==> src/rtl/fifo_rd_packer.sv <==
// Packs NBYTES consecutive bytes popped from an async FIFO read port into one
// wide word on a valid/ready interface; flush emits a partial word with its byte count.
module fifo_rd_packer #(
    parameter int DWIDTH = 8,
    parameter int NBYTES = 4,
    parameter int CNTW   = 3
) (
    input  logic                     rclk,
    input  logic                     reset,
    input  logic                     empty,
    input  logic [DWIDTH-1:0]        rdata,
    output logic                     pop,
    input  logic                     flush,
    output logic [DWIDTH*NBYTES-1:0] out_data,
    output logic [CNTW-1:0]          out_bytes,
    output logic                     out_valid,
    input  logic                     out_ready
);

    typedef enum logic [1:0] {RUN, DRAIN, EMIT} state_t;

    localparam logic [CNTW-1:0] FULL   = CNTW'(NBYTES);
    localparam logic [CNTW:0]   FULL_X = (CNTW+1)'(NBYTES);

    state_t                          state_q, state_d;
    logic [NBYTES-1:0][DWIDTH-1:0]   acc_q, acc_d;
    logic [CNTW-1:0]                 acc_cnt_q, acc_cnt_d;
    logic                            pop_d_q;
    logic [DWIDTH*NBYTES-1:0]        out_data_q, out_data_d;
    logic [CNTW-1:0]                 out_bytes_q, out_bytes_d;
    logic                            out_valid_q, out_valid_d;
    logic                            out_free, load;

    // Counting the byte still in flight keeps the accumulator from overflowing.
    assign pop = !reset && !empty && (state_q == RUN) &&
                 (({1'b0, acc_cnt_q} + {{CNTW{1'b0}}, pop_d_q}) < FULL_X);

    assign out_free = !out_valid_q || out_ready;
    // A full accumulator always leaves as a word; EMIT forces out a partial one.
    assign load     = out_free && ((acc_cnt_q == FULL) || (state_q == EMIT));

    always_comb begin
        state_d     = state_q;
        acc_d       = acc_q;
        acc_cnt_d   = acc_cnt_q;
        out_data_d  = out_data_q;
        out_bytes_d = out_bytes_q;
        out_valid_d = out_valid_q;

        if (out_valid_q && out_ready)
            out_valid_d = 1'b0;

        if (pop_d_q) begin
            for (int i = 0; i < NBYTES; i++)
                if (acc_cnt_q == CNTW'(i))
                    acc_d[i] = rdata;
            acc_cnt_d = acc_cnt_q + CNTW'(1);
        end

        // Lanes are zeroed on every load, so a partial word has clean upper lanes.
        if (load) begin
            out_data_d  = acc_q;
            out_bytes_d = acc_cnt_q;
            out_valid_d = 1'b1;
            acc_cnt_d   = '0;
            acc_d       = '0;
        end

        unique case (state_q)
            RUN:     if (flush) state_d = DRAIN;
            DRAIN:   state_d = (acc_cnt_d != '0) ? EMIT : RUN;
            EMIT:    if (load) state_d = RUN;
            default: state_d = RUN;
        endcase
    end

    always_ff @(posedge rclk) begin
        if (reset) begin
            state_q     <= RUN;
            acc_q       <= '0;
            acc_cnt_q   <= '0;
            pop_d_q     <= 1'b0;
            out_data_q  <= '0;
            out_bytes_q <= '0;
            out_valid_q <= 1'b0;
        end else begin
            state_q     <= state_d;
            acc_q       <= acc_d;
            acc_cnt_q   <= acc_cnt_d;
            pop_d_q     <= pop;
            out_data_q  <= out_data_d;
            out_bytes_q <= out_bytes_d;
            out_valid_q <= out_valid_d;
        end
    end

    assign out_data  = out_data_q;
    assign out_bytes = out_bytes_q;
    assign out_valid = out_valid_q;

endmodule

==> config.mk <==
export PLATFORM = asap7
export DESIGN_NAME = fifo_rd_packer
export DESIGN_NICKNAME = d
export VERILOG_FILES = /design/src/rtl/fifo_rd_packer.sv
export SDC_FILE = /design/constraint.sdc
export NUM_CORES = 1
export LEC_CHECK = 0
export ABC_AREA = 0
export ABC_CLOCK_PERIOD_IN_PS = 460
export BUFFER_PORTS_ARGS = -buffer_cell BUFx2_ASAP7_75t_R
export CORE_MARGIN = 1
export CORE_UTILIZATION = 30
export CORNER = WC
export DETAILED_ROUTE_END_ITERATION = 10
export GPL_TIMING_DRIVEN = 0
export MAX_ROUTING_LAYER = M5
export PLACE_DENSITY_LB_ADDON = 0.1
export SLEW_MARGIN = 20
export SYNTH_ARGS = -nofsm -noshare
export SYNTH_HDL_FRONTEND = slang
export SYNTH_SLANG_ARGS = --single-unit
==> constraint.sdc <==
# times in ps, capacitances in fF
create_clock -name rclk -period 460 [get_ports rclk]
set_clock_uncertainty 5 [all_clocks]
set_input_delay 69 -clock rclk [delete_from_list [all_inputs] [get_ports rclk]]
set_output_delay 69 -clock rclk [all_outputs]
set_load 1 [all_outputs]
==> results of run 1 <==
[per-layer routing]
metal  GRT usage  routed length [um]  share of wire  up-vias
M7             -                   0              0        -
M2         0.142                 465           0.47     1619
M4        0.0194                  58          0.059       36
M3         0.103                 420           0.43      124
M1             -                   -              -     1240
M6             -                   0              0        0
M5        0.0246                  36          0.037        0
[cells by family after synthesis]
logic type / Yosys count / share of synthesized area
buf+inv: 107 / 0.166
compound gates: 106 / 0.284
flops: 74 / 0.445
simple gates: 55 / 0.101
xor+xnor: 1 / 0.00331
[Yosys cell counts (all sizes together)]
cell type / count
OAI21: 3
AOI211: 32
OR2: 3
BUF: 64
NAND2: 34
XOR2: 1
DFFHQN: 74
AND2: 2
NOR2: 4
OA22: 1
AO32: 1
AND3: 3
AOI21: 1
OR3: 3
AND4: 4
OR4: 2
OA211: 35
INV: 43
OA21: 33
[path summary, 6_finish.rpt]
check,start,endpoint,slack (ps),cells after the start
min reg2reg,acc_q[24],out_data[24],80,1
max reg2reg,acc_cnt_q[2],acc_q[22],37,7
max,acc_cnt_q[1],pop,36,3
min,reset,out_data[11],8,2
[power by group through the flow]
| stage | combinational, W | clock [W] | sequential [W] |
|---|---|---|---|
| final | 0.0000311 | 0.000107 | 0.000160 |
| after global routing | 0.0000330 | 0.000115 | 0.000160 |
| after CTS | 0.0000315 | 0.000110 | 0.000160 |
| after detailed placement | 0.0000311 | 0 | 0.000166 |
| after global placement | 0.0000311 | 0 | 0.000166 |
| after floorplan | 0.0000236 | 0 | 0.000165 |
[cell type report]
class | instances | area [sq um]
Clock buffer | 15 | 1.84
Sequential cell | 74 | 21.6
Tap cell | 92 | 2.68
Buffer | 64 | 6.15
Timing Repair Buffer | 50 | 3.65
Multi-Input combinational cell | 162 | 18.9
Fill cell | 773 | 100
Inverter | 43 | 1.88
[critical path: stages, from the launching register on]
cell and delay [ps]:
DFFHQNx1 114, OR3x2 79, AND4x1 34, BUFx2 30
[sequential cells by signal, summed over array words and instances, names as in the netlist]
signal and flops:
acc_q 32, out_data 32, acc_cnt_q 3, out_bytes 3, state_q 2, out_valid 1, pop_d_q 1
[cell usage in the layout (no fill, tap or decap), drive strengths merged, types with 4 or more instances in the layout]
cell | synthesis | final
NOR2 | 4 | 4
BUF | 64 | 129
OA21 | 33 | 33
DFFHQN | 74 | 74
NAND2 | 34 | 34
INV | 43 | 43
AND4 | 4 | 4
OA211 | 35 | 35
AOI211 | 32 | 32
[per-stage QoR]
stage	utilization	total power, W	worst slack (ps)	instances
after floorplan	-	0.000189	69.7	343
after global placement	0.348	0.000197	40.3	483
after detailed placement	0.348	0.000197	38.0	483
after CTS	0.361	0.000301	33.6	500
after global routing	0.361	0.000308	18.3	500
final	0.361	0.000298	35.9	500
==> metrics.yaml, run 1 <==
start_util: 0.309
hold_buffers: 2
first_global_vias: 2868
ys_ff_latch: 74
peakVddDrop_mv: 1.28
post-route-period-util: 0.922
worst_setup_path_start_kind: "flip-flop"
worst_slew_pin_slew_ps: 89.7
gr-total-overflow: 0
synth_seq_area_share: 0.445
wire_per_inst_um: 1.96
switching_share: 0.228
drive_gt1_frac: 0.502
clkPwrFrac: 0.359
hold_slack_ps: 7.71
finalCriticalPeriod_ps: 424
drt-initial-drc-count: 58
numCtsBuffers: 9
cp-end-kind: "primary output"
slew_headroom: 0.720
die-width_um: 14.7
cap_violations: 0
arrival_ps: 350
nets: 417
ys_warn_count: 1
cts_setup_buffers: 0
dpl_cell_area_sq_um: 54.6
die_height_um: 14.7
dp_hpwl_um: 678
synthCells: 343
num_vias: 3019
syn2layout_area_growth_pct: 16.8
cts_sinks: 74
postCtsResizedCells: 0
vias_per_cell: 6.04
p_comb_frac: 0.104
grt_first_pass_wirelength_mm: 1.51
final_area_sq_um: 56.6
drc: 0
synth.avg_cell_area_sq_um: 0.141
synth_area_leaders: "DFFHQNx1, AOI211x1, OA211x2"
powerDensity_nw_per_um2: 5260
syn-num-nets: 356
ios: 50
synth_top_area_share: 0.445
wl_um: 981
final_hold_viol_count: 0
grt_usage: 0.0763
critPathKind: "reg -> out"
ys_types: 23
fp.coreArea_sq_um: 157
p_switching_w: 0.0000679
h-tree-depth: 3
path_clk_slew_ps: 35
critPathRequiredTime_ps: 386
synth_area_sq_um: 48.5
status: "finished, final reports clean"
ant_nets: 0
die-area_sq_um: 216
drt-pass1-iter-count: 2
grt_max_degree: 12
hold_path_class: "in -> reg"
diodes: 0
rsz0062_at_grt: "no"
crit_fanout: 6
fin_setup_tns_ps: 0
power.internal_w: 0.000229
io_buffers: 48
setup_viol: 0
clock.fmax_mhz: 2360
cts_root_buffer: "BUFx4"
cts_tree: "done"
p_seq_frac: 0.536
gp_congestion: 0.526
insertion_delay_ps: 92
rows: 46
maxSlewViolCount: 0
synth_area_leader_cell: "DFFHQNx1"
leakagePower_nw: 844
clockBufferDepth: 2
No activity file was read; power rests on OpenSTA's default activity.
==> run 2, diff against run 1 <==
--- a/config.mk
+++ b/config.mk
@@ -5,7 +5,7 @@
 export SDC_FILE = /design/constraint.sdc
 export NUM_CORES = 1
 export LEC_CHECK = 0
-export ABC_AREA = 0
+export ABC_AREA = 1
 export ABC_CLOCK_PERIOD_IN_PS = 460
 export BUFFER_PORTS_ARGS = -buffer_cell BUFx2_ASAP7_75t_R
 export CORE_MARGIN = 1
==> run 2 against run 1 <==
Combinational power is 23% lower. Sequential power fell by 4%. Fmax down 2.7%. Power fell by 5.1%. Synthesized cell count increased by 24%. First-iteration DRC count down 14%. Via count increased by 12%. Design area increased by 9.3%. Sequential share of layout area shrank 3.2 points. Register-to-register slack got worse by 5 ps. Sequential cell count stayed put. Worst setup slack got worse by 12 ps.
==> metrics.yaml, run 2 <==
status: "finished, final reports clean"  # unchanged
gr-total-overflow: 0  # unchanged
clockBufferDepth: 2  # unchanged
n_fill_cell: 891  # was 773
post-route-period-util: 0.947  # was 0.922
nets: 506  # was 417
insertion_delay_ps: 92  # about the same
final_area_sq_um: 61.9  # was 56.6 sq um
cap_violations: 0  # unchanged
worst_setup_path_start_kind: "flip-flop"  # unchanged
powerDensity_nw_per_um2: 4570  # was 5260 nW/um^2
path_clk_slew_ps: 33  # was 35 ps
synth_area_sq_um: 53.1  # was 48.5 sq um
leakagePower_nw: 852  # was 844 nW
fin_setup_tns_ps: 0  # unchanged
diodes: 0  # unchanged
start_util: 0.310  # was 0.309
ys_warn_count: 1  # unchanged
h-tree-depth: 3  # unchanged
numCtsBuffers: 9  # unchanged
ys_types: 21  # was 23
io_buffers: 49  # was 48
ios: 50  # unchanged
place_ws_ps: 29.9  # was 38.0 ps
gp_congestion: 0.551  # was 0.526
cts_root_buffer: "BUFx4"  # unchanged
synth.most_common_cell: "INVx1"  # was DFFHQNx1
fp.coreArea_sq_um: 171  # was 157 sq um
wire_per_inst_um: 1.80  # was 1.96 um
synth_seq_area_share: 0.406  # was 0.445
drt-pass1-iter-count: 5  # was 2
clock.fmax_mhz: 2290  # was 2360 MHz
critPathKind: "reg -> out"  # unchanged
first_global_vias: 3289  # was 2868
synth.avg_cell_area_sq_um: 0.124  # was 0.141 sq um
slew_headroom: 0.528  # was 0.720
wl_mm: 1.07  # was 981 um
vias_per_cell: 5.69  # was 6.04
ant_nets: 0  # unchanged
num_vias: 3378  # was 3019
rsz0062_at_grt: "no"  # unchanged
die-area_sq_um: 234  # was 216 sq um
critPathRequiredTime_ps: 386  # about the same
dp_hpwl_um: 774  # was 678 um
worst_slack_ps: 24.2  # was 35.9 ps
drt-initial-drc-count: 50  # was 58
synthFlopType: "DFFHQNx1"  # unchanged
utilization: 0.361  # about the same
drc: 0  # unchanged
die_height_um: 15.3  # was 14.7 um
syn-num-nets: 440  # was 356
cts_sinks: 74  # unchanged
synth_area_leaders: "DFFHQNx1, NAND3x1, AOI21x1"  # was DFFHQNx1, AOI211x1, OA211x2
grt_first_pass_wirelength_mm: 1.65  # was 1.51 mm
grt_max_degree: 12  # unchanged
synthCells: 427  # was 343
synth_area_leader_cell: "DFFHQNx1"  # unchanged
layout_commonest_cell: "INVx1"  # was BUFx2
worst_slew_pin_slew_ps: 151  # was 89.7 ps
hold_path_class: "in -> reg"  # unchanged
drive_gt1_frac: 0.335  # was 0.502
cts_tree: "done"  # unchanged
arrival_ps: 362  # was 350 ps
syn2layout_area_growth_pct: 16.6  # was 16.8%
async_flop_share: 0  # unchanged
peakVddDrop_mv: 1.21  # was 1.28 mV
grt_usage: 0.0768  # was 0.0763
synth_top_area_share: 0.406  # was 0.445
p_total_w: 0.000283  # was 0.000298 W
setup_viol: 0  # unchanged
ys_ff_latch: 74  # unchanged
synth_commonest_cells: "INVx1, DFFHQNx1, AOI21x1"  # was DFFHQNx1, INVx1, OA211x2
crit_fanout: 8  # was 6
cp-end-kind: "primary output"  # unchanged
final_cell_mix: "INVx1, BUFx2, DFFHQNx1"  # was BUFx2, DFFHQNx1, INVx1
dpl_cell_area_sq_um: 59.5  # was 54.6 sq um
final_hold_viol_count: 0  # unchanged
die-width_um: 15.3  # was 14.7 um
finalCriticalPeriod_ps: 436  # was 424 ps
rows: 48  # was 46
maxSlewViolCount: 0  # unchanged
[run 2: cell types whose count changed in the layout (fill, tap and decap cells not counted), sizes merged, moves of 30 or more]
cell,previous run,this run
NAND3,0,35
AOI211,32,1
OA211,35,0
INV,43,87
NOR2,4,34
AND2,2,35
AO21,0,35
AOI21,1,36
[run 2: cell type report]
type / instances / area, sq um / area share
plain buffers: 30 / 2.55 / 0.0412
clock buffers: 16 / 1.82 / 0.0294
inverters: 87 / 3.86 / 0.0624
multi-input cells: 236 / 25.3 / 0.408
flip-flops and latches: 74 / 21.6 / 0.349
well taps: 96 / 2.80 / 0.0452
repair buffers: 55 / 4.01 / 0.0648
[run 2: timing repair]
action | CTS | global route
hold buffers | 1 | 0
setup endpoints to repair | 1 | 1
gates resized for setup | 1 | 4
hold endpoints to repair | 1 | 0
setup buffers | 0 | 5
[run 2: per-stage QoR]
| step | std cells | hold WS (ps) |
|---|---|---|
| 4_1_cts | 589 | 2.56 |
| 3_3_place_gp | 572 | 91.9 |
| 5_1_grt | 594 | 1.85 |
| 2_1_floorplan | 427 | 74.9 |
| 3_5_place_dp | 572 | 92.2 |
| 6_report | 594 | 6.25 |
[run 2: kinds of logic (layout without fill, tap and decap cells)]
family,Yosys count,in the layout,synth area share
buffers and inverters,117,188,0.118
xor gates and xnor gates,1,1,0.00302
DFF,74,74,0.406
and+or+nand+nor,125,125,0.256
AOI/OAI and AO/OA,110,110,0.217
[run 2: power by group]
part / internal [W] / leakage (nW) / switching [W]
clock network: 0.0000542 / 30.9 / 0.0000510
registers: 0.000152 / 187 / 0.00000134
logic: 0.00000844 / 634 / 0.0000147
total: 0.000215 / 852 / 0.0000671
[run 2: path summary, 6_finish.rpt]
check | to | slack (ps) | cells past startpoint | startpoint
worst min register to register | out_data[12] | 93 | 2 | out_data[12]
worst min-delay path | pop_d_q | 6 | 3 | empty
worst max-delay path | pop | 24 | 6 | acc_cnt_q[0]
worst max register to register | acc_q[21] | 32 | 6 | state_q[0]
[run 2: worst max-delay path, stage by stage, from the launching register on]
cell	delay [ps]
DFFHQNx1	83
BUFx6f	35
NOR3x1	26
BUFx6f	38
NOR2x1	20
AND3x1	38
BUFx2	29
[run 2: layer usage]
metal,global-route usage,vias up,routed length (um)
M7,-,-,0
M5,0.0272,0,44
M1,-,1459,-
M6,-,0,0
M3,0.105,94,465
M2,0.144,1790,515
M4,0.0137,35,43
